$ cat src/rtl/alu_exec_unit.sv
// alu_exec_unit: handshaked execution ALU sitting between ALU control/register read and writeback.
// Logic ops, ADD and LUI complete in one cycle. SLL/SRL shift one bit per cycle. The result is
// registered and held until the downstream stage takes it.
//
// Ports:
//   clk, reset                  rising-edge clock, asynchronous active-low reset
//   in_valid / in_ready         request handshake (transfer when both high on a rising edge)
//   ALUOperation, A, B, shamt   op code from ALU control, operands, shift amount
//   result_valid / result_ready result handshake
//   ALUResult, Zero, Illegal    registered result and flags, valid while result_valid=1
module alu_exec_unit #(
  parameter int unsigned N_BITS     = 32,
  parameter int unsigned SHAMT_BITS = 5
) (
  input  logic                  clk,
  input  logic                  reset,
  input  logic                  in_valid,
  output logic                  in_ready,
  input  logic [3:0]            ALUOperation,
  input  logic [N_BITS-1:0]     A,
  input  logic [N_BITS-1:0]     B,
  input  logic [SHAMT_BITS-1:0] shamt,
  output logic                  result_valid,
  input  logic                  result_ready,
  output logic [N_BITS-1:0]     ALUResult,
  output logic                  Zero,
  output logic                  Illegal
);

  typedef enum logic [1:0] {StIdle, StShift, StDone} state_e;

  localparam logic [3:0] OpAnd = 4'b0000;
  localparam logic [3:0] OpOr  = 4'b0001;
  localparam logic [3:0] OpNor = 4'b0010;
  localparam logic [3:0] OpAdd = 4'b0011;
  localparam logic [3:0] OpLui = 4'b0101;
  localparam logic [3:0] OpSll = 4'b0110;
  localparam logic [3:0] OpSrl = 4'b0111;

  state_e                r_state, w_state_next;
  logic [N_BITS-1:0]     r_work, w_work_next;
  logic [SHAMT_BITS-1:0] r_cnt, w_cnt_next;
  logic                  r_left, w_left_next;
  logic [N_BITS-1:0]     r_result, w_result_next;
  logic                  r_zero, w_zero_next;
  logic                  r_illegal, w_illegal_next;

  logic [N_BITS-1:0]     w_alu_out;
  logic                  w_alu_illegal;
  logic                  w_is_shift;
  logic [N_BITS-1:0]     w_shifted;

  // Single-cycle datapath; shift ops pass B through for the shamt=0 case.
  always_comb begin
    w_alu_out     = '0;
    w_alu_illegal = 1'b0;
    w_is_shift    = 1'b0;
    case (ALUOperation)
      OpAnd: w_alu_out = A & B;
      OpOr:  w_alu_out = A | B;
      OpNor: w_alu_out = ~(A | B);
      OpAdd: w_alu_out = A + B;
      OpLui: w_alu_out = {B[15:0], {(N_BITS-16){1'b0}}};
      OpSll, OpSrl: begin
        w_alu_out  = B;
        w_is_shift = 1'b1;
      end
      default: w_alu_illegal = 1'b1;
    endcase
  end

  assign w_shifted = r_left ? (r_work << 1) : (r_work >> 1);

  always_comb begin
    w_state_next   = r_state;
    w_work_next    = r_work;
    w_cnt_next     = r_cnt;
    w_left_next    = r_left;
    w_result_next  = r_result;
    w_zero_next    = r_zero;
    w_illegal_next = r_illegal;
    in_ready       = 1'b0;
    result_valid   = 1'b0;
    unique case (r_state)
      StIdle: begin
        in_ready = 1'b1;
        if (in_valid) begin
          if (w_is_shift && (shamt != '0)) begin
            w_work_next  = B;
            w_cnt_next   = shamt;
            w_left_next  = (ALUOperation == OpSll);
            w_state_next = StShift;
          end else begin
            w_result_next  = w_alu_out;
            w_zero_next    = (w_alu_out == '0);
            w_illegal_next = w_alu_illegal;
            w_state_next   = StDone;
          end
        end
      end
      StShift: begin
        w_work_next = w_shifted;
        w_cnt_next  = r_cnt - 1'b1;
        // Last shift: counter hits zero after this step.
        if (r_cnt == SHAMT_BITS'(1)) begin
          w_result_next  = w_shifted;
          w_zero_next    = (w_shifted == '0);
          w_illegal_next = 1'b0;
          w_state_next   = StDone;
        end
      end
      StDone: begin
        result_valid = 1'b1;
        if (result_ready) w_state_next = StIdle;
      end
      default: w_state_next = StIdle;
    endcase
  end

  always_ff @(posedge clk or negedge reset) begin
    if (!reset) begin
      r_state   <= StIdle;
      r_work    <= '0;
      r_cnt     <= '0;
      r_left    <= 1'b0;
      r_result  <= '0;
      r_zero    <= 1'b0;
      r_illegal <= 1'b0;
    end else begin
      r_state   <= w_state_next;
      r_work    <= w_work_next;
      r_cnt     <= w_cnt_next;
      r_left    <= w_left_next;
      r_result  <= w_result_next;
      r_zero    <= w_zero_next;
      r_illegal <= w_illegal_next;
    end
  end

  assign ALUResult = r_result;
  assign Zero      = r_zero;
  assign Illegal   = r_illegal;

endmodule

$ cat config.mk
export PLATFORM = asap7
export DESIGN_NAME = alu_exec_unit
export DESIGN_NICKNAME = d
export VERILOG_FILES = /design/src/rtl/alu_exec_unit.sv
export SDC_FILE = /design/constraint.sdc
export NUM_CORES = 1
export LEC_CHECK = 0
export BUFFER_PORTS_ARGS = -buffer_cell BUFx2_ASAP7_75t_R
export CORE_MARGIN = 1
export CORE_UTILIZATION = 60
export CORNER = BC
export CTS_BUF_LIST = BUFx4_ASAP7_75t_R
export CTS_CLUSTER_DIAMETER = 10
export DETAILED_ROUTE_END_ITERATION = 10
export GPL_TIMING_DRIVEN = 0
export PLACE_DENSITY_LB_ADDON = 0.1
export SETUP_SLACK_MARGIN = 20.0
export SYNTH_ARGS = -nofsm -noshare
export SYNTH_HDL_FRONTEND = slang
export SYNTH_SLANG_ARGS = --single-unit
$ cat constraint.sdc
# times in ps, capacitances in fF
create_clock -name clk -period 885 [get_ports clk]
set_input_delay 177 -clock clk [delete_from_list [all_inputs] [get_ports clk]]
set_output_delay 177 -clock clk [all_outputs]
set_load 5 [all_outputs]
; ---- After elaboration in Yosys (flattened, before gate mapping)
; Cells that the tools add are included.
[totals]
ff_bits = 74
inputBits = 77
output_inout_bits = 36
word_cells = 68
[op_classes]
addsub = 2
n_eq_ne = 14
n_mux = 29
n_bitwise = 3
n_reduce_logical = 13
[op_table]
columns = cell, count
row1 = $mux 32, 6
row2 = $pmux 32 s6, 1
row3 = $pmux 32 s2, 2
row4 = $logic_not 32->1, 2
row5 = $add 32x32->32, 1
row6 = $and 32x32->32, 1
row7 = $not 32->32, 1
row8 = $or 32x32->32, 1
row9 = $eq 4x3->1 const B, 3
row10 = $mux 1, 10
row11 = $mux 5, 2
row12 = $ne 2x2->1 const B, 5
row13 = $pmux 5 s2, 1
row14 = $reduce_and 3->1, 3
row15 = $eq 4x2->1 const B, 2
row16 = $mux 2, 4
row17 = $reduce_or 7->1, 1
row18 = $pmux 2 s3, 1
row19 = $eq 5x1->1 const B, 1
row20 = $reduce_bool 5->1, 1
row21 = $sub 5x1->5 const B, 1
row22 = $eq 4x1->1 const B, 1
row23 = $logic_not 4->1, 1
row24 = $pmux 1 s2, 2
row25 = 7 further kinds, 7

; ---- Depth between registers and ports, before layout
; Gate-level depths: netlist of run 1.
[logic_depth]
depth_word = 7
mapped_depth = 14

; ---- Worst setup path after synthesis of run 1
; OpenSTA, ideal clock, no wires.
[synth_path]
path_kind = input -> register
startpoint = input port B[0]
endpoint = register r_zero (netlist: Zero)
arrival_ps = 475.7
path_slack_ps = 394.5
cell_stages = 14
path_cell_list = BUFx3 AND2x2 FAx1 INVx1 OA211x2 OA211x2 OR2x2 XNOR2x2 OA211x2 AND4x1 AND5x1 AND5x1 AND4x1 AO32x2
[synth_between]
elab_chain_len = 7
elab_cells_between_ends = 9
classes_between = add/sub: 1 / mux: 4 / bitwise: 3 / reduce/logical: 1
[synth_rtl]
columns = item, line_no
row1 = start: declaration, 21  ; input logic [N_BITS-1:0] B,
row2 = branches (longest 2 deep; another with $add 32x32->32), --
row3 = $pmux 32 s6 (*), 58  ; case (ALUOperation)
row4 = $logic_not 32->1 (*), 95  ; w_zero_next = (w_alu_out == '0);
row5 = $mux 1 (*), 88  ; if (w_is_shift && (shamt != '0)) begin
row6 = $mux 1 (*), 87  ; if (in_valid) begin
row7 = $pmux 1 s2 (*), 84  ; unique case (r_state)
row8 = end signal: assignment, 135  ; r_zero <= w_zero_next;
row9 = end: declaration, 45  ; logic r_zero, w_zero_next;
; Mark *: on every way between the ends. The select of a mux whose other input is x is not followed.
; A chain may end at the register's enable or synchronous reset.

; ---- Worst setup path in the final report of run 1
; Same ends and word-level chain as after synthesis.

==> results of run 1 <==
cells by family after synthesis:
kind of cell	count (synthesis)
buf+inv	168
other cells	1
xor+xnor	52
fa+ha+maj	47
simple gates	372
flops	74
compound gates	351
worst paths after layout:
path,endpoint,startpoint,cells past startpoint
min in group asynchronous,ALUResult[2],reset,1
worst min-delay path,ALUResult[28],ALUResult[28],1
worst min register to register,ALUResult[28],ALUResult[28],1
worst max-delay path,Zero,B[0],14
worst max register to register,Zero,r_state[0],12
max in group asynchronous,r_work[21],reset,1
cell type report:
| class | count | area, sq um |
|---|---|---|
| fill | 1304 | 70.8 |
| inverter | 73 | 3.24 |
| buffer | 95 | 8.68 |
| timing repair buffer | 74 | 5.39 |
| multi-input combinational | 822 | 89.3 |
| tap | 108 | 3.15 |
| clock buffer | 13 | 1.33 |
| tie | 74 | 3.24 |
| clock inverter | 3 | 0.190 |
| sequential | 74 | 28.1 |
worst reg2reg max path, delay by kind of cell, from the launching register on:
family          cells  stage delay, ps
buf+inv             2              38
flops               1              40
compound gates      3              61
simple gates        7             182
power by group through the flow:
| stage | logic (mW) | clock network, mW | registers [mW] |
|---|---|---|---|
| final | 0.510 | 0.0804 | 0.256 |
| after global routing | 0.525 | 0.0835 | 0.259 |
| after CTS | 0.506 | 0.0797 | 0.256 |
| after detailed placement | 0.505 | 0 | 0.259 |
| after floorplan | 0.425 | 0 | 0.249 |
| after global placement | 0.502 | 0 | 0.258 |
layout by cell type, fill, tap and decap left out, types with 21 or more instances in the layout:
cell / instances
AO21x1_ASAP7_75t_R: 155
INVx1_ASAP7_75t_R: 71
BUFx2_ASAP7_75t_R: 125
NOR2x1_ASAP7_75t_R: 62
XOR2x2_ASAP7_75t_R: 27
OA211x2_ASAP7_75t_R: 34
AND2x2_ASAP7_75t_R: 95
AND3x1_ASAP7_75t_R: 37
TIEHIx1_ASAP7_75t_R: 74
NAND2x1_ASAP7_75t_R: 78
DFFASRHQNx1_ASAP7_75t_R: 74
OA21x2_ASAP7_75t_R: 36
MAJx2_ASAP7_75t_R: 46
OR3x1_ASAP7_75t_R: 21
OAI21x1_ASAP7_75t_R: 23
BUFx3_ASAP7_75t_R: 22
per-layer routing:
metal  track usage [%]  vias to the layer above  routed length (microns)
M6                   0                        0                        3
M7                   0                        -                        0
M4                2.95                      118                      475
M2                34.1                     5914                     1150
M3                31.4                      983                     1730
M1                   -                     3999                        -
M5                3.69                        2                      127
state kept, by name (all words and copies together), names as in the netlist:
name       cells
Illegal        1
Zero           1
r_state        2
r_work        32
r_left         1
ALUResult     32
r_cnt          5
metrics by stage:
step                      util [%]  instances
after global routing          66.8       1336
after global placement        66.1       1320
after detailed placement      66.1       1320
final                         66.8       1336
after CTS                     66.8       1336
after floorplan                  -       1138
==> out/metrics.yaml, run 1 <==
critical_path:
  reg2reg_slack_ps: 553
  required_ps: 919
  crit_type: "primary input to register"
  cp.arrival_ps: 513
  crit_chain: "BUFx3, AND2x2, FAx1, INVx1, OA211x2, OAI21x1, NAND2x2, AO32x2, AO21x1, AOI211x1, AND5x1, AND5x1, AND4x1, AO32x2"
  end_kind: "register"
  crit_family: "compound AO/OA/AOI/OAI gates"
  path_max_fanout: 9
  critical_path_source_type: "primary input"
  worst_path_max_delay_cell: "AND5x1_ASAP7_75t_R"
  worst-path-buf-inv: 2
  slowest_delay_ps: 33
floorplan:
  overall_die_area_sq_um: 278
  floorplan.initialDensity_pct: 60.6
  core_area_sq_um: 213
  floorplan.rows: 54
  vertical_die_dimension_microns: 16.7
  die_w_microns: 16.7
  ioPinCount: 113
power_and_ir_drop:
  vdd_drop_max_v: 0.00236
  switching_power_mw: 0.355
  power_mw: 0.846
  share_comb_of_total_power_pct: 60.2
  intPower_mw: 0.491
  p_sw_share_pct: 42.0
  power.sequential.fraction_pct: 30.3
  power.density_cell_area_nw_per_um2: 5940
  power.share.clock_pct: 9.5
  static-leakage-power_nw: 87.3
yosys:
  post_synth_xor_area_fraction_pct: 6.53
  syn_avg_cell_area_sq_um: 0.121
  synth_compound_area_share_pct: 31.0
  synth_seq_cells: 74
  synth_fa_ha_area_share_pct: 4.83
  synthesis.area_sq_um: 129
  yosysTopAreaCell: "DFFASRHQNx1_ASAP7_75t_R"
  synth_common_cells: "AO21x1_ASAP7_75t_R, AND2x2_ASAP7_75t_R, NAND2x1_ASAP7_75t_R"
  synth_largest_type_area_fraction_pct: 21.7
  warnings_synthesis: 1
  yosys_most_used_dff: "DFFASRHQNx1_ASAP7_75t_R"
  synth_async_sr_flop_share_pct: 100
  synth_comb_area_leader: "compound AO/OA/AOI/OAI gates"
  synth.area.top_cells: "DFFASRHQNx1_ASAP7_75t_R, AO21x1_ASAP7_75t_R, AND2x2_ASAP7_75t_R, NAND2x1_ASAP7_75t_R, MAJx2_ASAP7_75t_R"
  synth_simple_gate_area_share_pct: 26.7
  post_synth_inst_count: 1065
  cell_with_the_most_instances_after_synthesis: "AO21x1_ASAP7_75t_R"
  yosysSeqAreaShare_pct: 21.7
  yosysUniqueCellTypes: 55
routing:
  dr.pass1.iters: 4
  vias_per_cell: 8.25
  drt.antenna.violating_nets: 0
  detail_route.wirelength_mm: 3.49
  drt_first_iter_violations: 262
  routed_wire_length_per_instance_microns: 2.61
  drc: 0
  route.vias.total: 11016
grt:
  pin_count_of_the_biggest_net_entering_global_routing: 75
  grt_pass1_vias: 9784
  grt_pass1_wl_mm: 5.21
  grt_usage_pct: 14.8
  grt_remaining_overflow: 0
clock_tree:
  tritoncts: "done"
  worst_skew_pair_latency_ps: 49
  post-cts-setup-buffer-count: 0
  cts.sinks: 74
  cts_resized: 0
  post_cts_hold_buffer_count: 0
  path_clk_slew_ps: 18
  cts_inserted_buffers: 9
  clockBufferDepth: 2
  htree_num_levels: 3
  cts_root_buffer: "BUFx4_ASAP7_75t_R"
sta:
  final_max_slew_viol_count: 0
  timing.clock.skew_ps: 3.57
  fin_crit_ps: 479
  final.period_utilization_pct: 54.1
  timing.setup.tns_ps: 0
  grt_setup_unrepaired: "false"
  min_setup_slack_post_route_ps: 406
  achievable-frequency_mhz: 2090
  final.hold.worst_slack_ps: 38.1
  final-hold-violation-count: 0
  timing.max_slew.rel_slack_pct: 22.8
  timing.final.setup_violations: 0
  tightest_slew_ps: 247
placed_design:
  placed_cell_area_sq_um: 141
  place_hpwl_mm: 2.80
  place.port_buffers: 74
  routabilityCongestion: 0.646
  detailedPlace.worstSlack_ps: 363
cells_and_area:
  fin_area_sq_um: 143
  finish.net_count: 1301
  post_route_cells_drive_above_1_share_pct: 41.3
  count_of_antenna_diodes_in_the_layout: 0
  syn_to_final_growth_pct: 10.2
flow_run:
  max-cap-violations: 0
status:
  outcome: "complete, no violations"
worst_hold_path:
  holdCritPathClass: "register to register"
Note: power is estimated with default switching activity, not from simulation.
==> run 2: changes to the inputs <==
--- a/config.mk
+++ b/config.mk
@@ -7,7 +7,7 @@
 export LEC_CHECK = 0
 export BUFFER_PORTS_ARGS = -buffer_cell BUFx2_ASAP7_75t_R
 export CORE_MARGIN = 1
-export CORE_UTILIZATION = 60
+export CORE_UTILIZATION = 55
 export CORNER = BC
 export CTS_BUF_LIST = BUFx4_ASAP7_75t_R
 export CTS_CLUSTER_DIAMETER = 10
==> constraint.sdc (replaced) <==
# times in ps, capacitances in fF
create_clock -name clk -period 406 [get_ports clk]
set_input_delay 81.2 -clock clk [delete_from_list [all_inputs] [get_ports clk]]
set_output_delay 81.2 -clock clk [all_outputs]
set_load 5 [all_outputs]
==> out/metrics.yaml, run 2 (same netlist as run 1, synthesis figures left out) <==
status:
  outcome: "complete, no violations"  # unchanged
routing:
  vias_per_cell: 8.26  # was 8.25
  dr.pass1.iters: 4  # unchanged
  drt_first_iter_violations: 350  # was 262
  detail_route.wirelength_mm: 3.58  # was 3.49 mm
  route.vias.total: 11072  # was 11016
  routed_wire_length_per_instance_microns: 2.67  # was 2.61 microns
  drc: 0  # unchanged
  drt.antenna.violating_nets: 0  # unchanged
sta:
  final.period_utilization_pct: 92.7
  final_max_slew_viol_count: 0  # unchanged
  tightest_slew_ps: 309  # was 247 ps
  grt_setup_unrepaired: "false"  # unchanged
  achievable-frequency_mhz: 2660
  timing.setup.tns_ps: 0  # unchanged
  final.hold.worst_slack_ps: 38.0  # was 38.1 ps
  min_setup_slack_post_route_ps: 29.6  # was 406 ps
  fin_crit_ps: 376
  timing.final.setup_violations: 0  # unchanged
  final-hold-violation-count: 0  # unchanged
  timing.clock.skew_ps: 3.84  # was 3.57 ps
  timing.max_slew.rel_slack_pct: 3.57  # was 22.8%
critical_path:
  crit_type: "primary input to register"  # unchanged
  crit_chain: "BUFx2, AND2x4, FAx1, INVx1, OA211x2, OAI21x1, NAND2x2, AO32x2, AO21x1, AOI211x1, AND5x1, AND5x1, AND4x1, AO32x2"  # was BUFx3, AND2x2, FAx1, INVx1, OA211x2, OAI21x1, NAND2x2, AO32x2, AO21x1, AOI211x1, AND5x1, AND5x1, AND4x1, AO32x2
  worst_path_max_delay_cell: "AND5x1_ASAP7_75t_R"  # unchanged
  worst_r2r_endpoint: "Zero"  # unchanged
  crit_family: "compound AO/OA/AOI/OAI gates"  # unchanged
  reg2reg_slack_ps: 70  # was 553 ps
  slowest_delay_ps: 33  # about the same
  required_ps: 439  # was 919 ps
  critical_path_source_type: "primary input"  # unchanged
  path_max_fanout: 6  # was 9
  rr_worst_depth: 12  # unchanged
  crit-reg2reg-launch: "r_state[0]"  # unchanged
  worst-path-buf-inv: 2  # unchanged
  cp.arrival_ps: 410  # was 513 ps
  end_kind: "register"  # unchanged
floorplan:
  die_w_microns: 17.3  # was 16.7 microns
  overall_die_area_sq_um: 300  # was 278 sq um
  vertical_die_dimension_microns: 17.3  # was 16.7 microns
  floorplan.initialDensity_pct: 56.0  # was 60.6%
  ioPinCount: 113  # unchanged
  floorplan.rows: 56  # was 54
  core_area_sq_um: 231  # was 213 sq um
grt:
  global_route.usage.m4_pct: 2.32  # was 2.95%
  pin_count_of_the_biggest_net_entering_global_routing: 75  # unchanged
  gr-usage-m3_pct: 29.5  # was 31.4%
  grt_pass1_vias: 9635  # was 9784
  grt_remaining_overflow: 0  # unchanged
  grt_pass1_wl_mm: 5.33  # was 5.21 mm
  global_route.usage.m2_pct: 33.3  # was 34.1%
  grt_most_used_layer: "M2"  # unchanged
  grt_usage_pct: 14.0  # was 14.8%
clock_tree:
  post_cts_hold_buffer_count: 0  # unchanged
  tritoncts: "done"  # unchanged
  worst_skew_pair_latency_ps: 49  # about the same
  path_clk_slew_ps: 18  # about the same
  post-cts-setup-buffer-count: 0  # unchanged
  cts_root_buffer: "BUFx4_ASAP7_75t_R"  # unchanged
  htree_num_levels: 3  # unchanged
  clockBufferDepth: 2  # unchanged
  cts_resized: 0  # unchanged
  cts_inserted_buffers: 9  # unchanged
  cts.sinks: 74  # unchanged
cells_and_area:
  layout.cells.most_common_list: "AO21x1_ASAP7_75t_R, BUFx2_ASAP7_75t_R, AND2x2_ASAP7_75t_R"  # unchanged
  count_of_antenna_diodes_in_the_layout: 0  # unchanged
  finalCoreUtilization_pct: 61.7  # was 66.8%
  commonest_non_fill_non_tap_cell_in_the_layout: "AO21x1_ASAP7_75t_R"  # unchanged
  finish.net_count: 1301  # unchanged
  fin_area_sq_um: 143  # about the same
  final_cell_count_no_fill: 1340  # was 1336
  post_route_cells_drive_above_1_share_pct: 41.3  # unchanged
  syn_to_final_growth_pct: 10.3  # was 10.2%
placed_design:
  placed_cell_area_sq_um: 141  # about the same
  place.port_buffers: 74  # unchanged
  dp.cells: 1324  # was 1320
  place_hpwl_mm: 2.84  # was 2.80 mm
  detailedPlace.worstSlack_ps: -12.1  # was 363 ps
  routabilityCongestion: 0.642  # was 0.646
worst_hold_path:
  hold_path_startpoint: "ALUResult[0]"  # was ALUResult[28]
  min_path_cells: 1  # unchanged
  hold_path_end: "ALUResult[0]"  # was ALUResult[28]
  holdCritPathClass: "register to register"  # unchanged
power_and_ir_drop:
  power.density_cell_area_nw_per_um2: 12800  # was 5940 nW/um^2
  power_mw: 1.83  # was 0.846 mW
  static-leakage-power_nw: 87.4  # was 87.3 nW
  vdd_drop_max_v: 0.00599  # was 0.00236 V
flow_run:
  max-cap-violations: 0  # unchanged
-- run 2: layout make-up --
class	count	area (sq um)
tie	74	3.24
clock buffer	9	0.919
inverter	73	3.24
buffer	95	8.73
timing repair buffer	74	5.39
sequential	74	28.1
clock inverter	7	0.452
fill	1364	88.4
multi-input combinational	822	89.4
tap	112	3.27
-- run 2: metal layers --
layer | wire length [microns] | vias to the layer above
M1 | - | 4002
M2 | 1290 | 6095
M3 | 1790 | 866
M4 | 395 | 105
M5 | 99 | 2
M6 | 0 | 2
M7 | 3 | -
-- run 2: worst register-to-register path, stage delays in order, from the launching register on --
cell,delay (ps)
DFFASRHQNx1_ASAP7_75t_R,41
BUFx3_ASAP7_75t_R,20
INVx1_ASAP7_75t_R,18
AND2x2_ASAP7_75t_R,27
AO221x1_ASAP7_75t_R,29
AOI21x1_ASAP7_75t_R,12
AND4x1_ASAP7_75t_R,23
AND4x1_ASAP7_75t_R,23
AND4x1_ASAP7_75t_R,21
AND5x1_ASAP7_75t_R,30
AND5x1_ASAP7_75t_R,32
AND4x1_ASAP7_75t_R,25
AO32x2_ASAP7_75t_R,22
-- run 2: how the worst max path moves through the flow --
stage | depth (start not counted) | to | slack (ps) | start
after floorplan | 14 | Zero | 21 | B[0]
after global placement | 14 | Zero | -12 | A[0]
after detailed placement | 14 | Zero | -12 | A[0]
after CTS | 14 | Zero | 36 | A[0]
after global routing | 14 | Zero | 28 | A[0]
final | 14 | Zero | 30 | A[0]
-- run 2: where the power goes --
group / switching, mW / internal [mW]
clock network: 0.102 / 0.0599
logic: 0.576 / 0.535
registers: 0.101 / 0.456
total: 0.779 / 1.05
==> run 3: changes to the inputs <==
--- a/config.mk
+++ b/config.mk
@@ -6,13 +6,13 @@
 export NUM_CORES = 1
 export LEC_CHECK = 0
 export BUFFER_PORTS_ARGS = -buffer_cell BUFx2_ASAP7_75t_R
-export CORE_MARGIN = 1
 export CORE_UTILIZATION = 55
 export CORNER = BC
 export CTS_BUF_LIST = BUFx4_ASAP7_75t_R
 export CTS_CLUSTER_DIAMETER = 10
 export DETAILED_ROUTE_END_ITERATION = 10
 export GPL_TIMING_DRIVEN = 0
+export MAX_ROUTING_LAYER = M5
 export PLACE_DENSITY_LB_ADDON = 0.1
 export SETUP_SLACK_MARGIN = 20.0
 export SYNTH_ARGS = -nofsm -noshare
==> out/metrics.yaml, run 3 (same netlist as run 1, synthesis figures left out) <==
critical_path:
  reg2reg_slack_ps: 69  # was 70 ps
  crit_type: "primary input to register"  # unchanged
  critical_path_source_type: "primary input"  # unchanged
  required_ps: 439  # about the same
  crit_end: "Zero"  # unchanged
  path_max_fanout: 6  # unchanged
  crit-reg2reg-launch: "r_state[0]"  # unchanged
  worst_r2r_endpoint: "Zero"  # unchanged
  rr_worst_depth: 12  # unchanged
  cp-startpoint: "A[0]"  # unchanged
  cp.arrival_ps: 410  # about the same
  end_kind: "register"  # unchanged
sta:
  grt_setup_unrepaired: "false"  # unchanged
  fin_crit_ps: 377  # was 376 ps
  final_max_slew_viol_count: 0  # unchanged
  timing.max_slew.rel_slack_pct: 6.34  # was 3.57%
  final.period_utilization_pct: 92.9  # was 92.7%
  tightest_slew_ps: 300  # was 309 ps
  timing.setup.tns_ps: 0  # unchanged
  final-hold-violation-count: 0  # unchanged
  timing.final.setup_violations: 0  # unchanged
  timing.clock.skew_ps: 3.25  # was 3.84 ps
  final.hold.worst_slack_ps: 38.0  # about the same
  achievable-frequency_mhz: 2650  # was 2660 MHz
power_and_ir_drop:
  power_mw: 1.83  # about the same
  static-leakage-power_nw: 87.4  # unchanged
  p_sw_share_pct: 42.5  # was 42.6%
  power.density_cell_area_nw_per_um2: 12800  # about the same
  power.sequential.fraction_pct: 30.5  # about the same
  intPower_mw: 1.05  # about the same
  switching_power_mw: 0.778  # was 0.779 mW
  power.share.clock_pct: 8.8  # about the same
  vdd_drop_max_v: 0.00598  # was 0.00599 V
  share_comb_of_total_power_pct: 60.7  # about the same
clock_tree:
  htree_num_levels: 3  # unchanged
  cts_inserted_buffers: 9  # unchanged
  path_clk_slew_ps: 18  # about the same
  cts_resized: 0  # unchanged
  tritoncts: "done"  # unchanged
  post_cts_hold_buffer_count: 0  # unchanged
  post-cts-setup-buffer-count: 0  # unchanged
  cts_root_buffer: "BUFx4_ASAP7_75t_R"  # unchanged
  worst_skew_pair_latency_ps: 48  # was 49 ps
  clockBufferDepth: 2  # unchanged
  cts.sinks: 74  # unchanged
worst_hold_path:
  min_path_cells: 1  # unchanged
  holdCritPathClass: "register to register"  # unchanged
grt:
  grt_pass1_vias: 9590  # was 9635
  grt_pass1_wl_mm: 5.33  # about the same
  pin_count_of_the_biggest_net_entering_global_routing: 75  # unchanged
  grt_usage_pct: 18.3  # was 14.0%
  grt_remaining_overflow: 0  # unchanged
placed_design:
  routabilityCongestion: 0.731  # was 0.642
  place_hpwl_mm: 2.84  # unchanged
  place.port_buffers: 74  # unchanged
floorplan:
  vertical_die_dimension_microns: 17.3  # unchanged
  overall_die_area_sq_um: 300  # unchanged
  floorplan.initialDensity_pct: 56.0  # unchanged
  ioPinCount: 113  # unchanged
  floorplan.rows: 56  # unchanged
  die_w_microns: 17.3  # unchanged
  core_area_sq_um: 231  # unchanged
routing:
  detail_route.wirelength.m2_mm: 1.29  # about the same
  vias_per_cell: 8.19  # was 8.26
  m4_length_microns: 384  # was 395 microns
  routed_wire_length_per_instance_microns: 2.66  # was 2.67 microns
  detail_route.wirelength_mm: 3.57  # was 3.58 mm
  sum_of_m3_wire_segment_lengths_after_detailed_routing_mm: 1.81  # was 1.79 mm
  drt.antenna.violating_nets: 0  # unchanged
  dr.pass1.iters: 4  # unchanged
  route.vias.total: 10974  # was 11072
  drt_first_iter_violations: 300  # was 350
  drc: 0  # unchanged
flow_run:
  max-cap-violations: 0  # unchanged
cells_and_area:
  post_route_cells_drive_above_1_share_pct: 41.3  # unchanged
  finalCoreUtilization_pct: 61.7  # unchanged
  commonest_non_fill_non_tap_cell_in_the_layout: "AO21x1_ASAP7_75t_R"  # unchanged
  finish.net_count: 1301  # unchanged
  layout.cells.most_common_list: "AO21x1_ASAP7_75t_R, BUFx2_ASAP7_75t_R, AND2x2_ASAP7_75t_R"  # unchanged
  count_of_antenna_diodes_in_the_layout: 0  # unchanged
  syn_to_final_growth_pct: 10.3  # unchanged
status:
  outcome: "complete, no violations"  # unchanged
run 3: per-layer routing:
layer	GRT usage [%]	up-vias	part of all wire, %
M1	-	4001	-
M2	33.7	6023	36
M3	29.9	843	51
M4	1.73	107	11
M5	2.58	0	2.5
M6	-	0	0
M7	-	-	0
run 3: power by group through the flow:
stage | Sequential [mW] | Clock [mW] | Combinational (mW)
after floorplan | 0.543 | 0 | 0.926
after global placement | 0.563 | 0 | 1.09
after detailed placement | 0.562 | 0 | 1.10
after CTS | 0.555 | 0.162 | 1.10
after global routing | 0.564 | 0.169 | 1.15
final | 0.558 | 0.161 | 1.11
run 3: area by class of cell:
type                            count  area [sq um]
Clock buffer                        9         0.919
Tap cell                          112          3.27
Tie cell                           74          3.24
Sequential cell                    74          28.1
Inverter                           73          3.24
Clock inverter                      7         0.452
Timing Repair Buffer               74          5.39
Multi-Input combinational cell    822          89.4
Buffer                             95          8.73
Fill cell                        1364          88.4
run 3: worst min path at each step:
stage / start / endpoint / slack [ps]
global placement: ALUResult[20] / ALUResult[20] / 38
CTS: ALUResult[31] / ALUResult[31] / 38
detailed placement: ALUResult[31] / ALUResult[31] / 38
global route: ALUResult[28] / ALUResult[28] / 39
floorplan: ALUResult[31] / ALUResult[31] / 37
finish: ALUResult[0] / ALUResult[0] / 38
run 3: stage by stage:
stage / std cells / area (sq um) / setup slack, ps
after global routing: 1340 / 143 / 27.5
after floorplan: 1138 / 133 / 20.6
after CTS: 1340 / 143 / 36.1
final: 1340 / 143 / 28.9
after detailed placement: 1324 / 141 / -12.2
after global placement: 1324 / 141 / -11.9
run 3: critical path: stages:
cell	delay, ps
BUFx2_ASAP7_75t_R	17
AND2x4_ASAP7_75t_R	19
FAx1_ASAP7_75t_R	21
INVx1_ASAP7_75t_R	15
OA211x2_ASAP7_75t_R	28
OAI21x1_ASAP7_75t_R	25
NAND2x2_ASAP7_75t_R	13
AO32x2_ASAP7_75t_R	33
AO21x1_ASAP7_75t_R	18
AOI211x1_ASAP7_75t_R	23
AND5x1_ASAP7_75t_R	33
AND5x1_ASAP7_75t_R	33
AND4x1_ASAP7_75t_R	25
AO32x2_ASAP7_75t_R	22
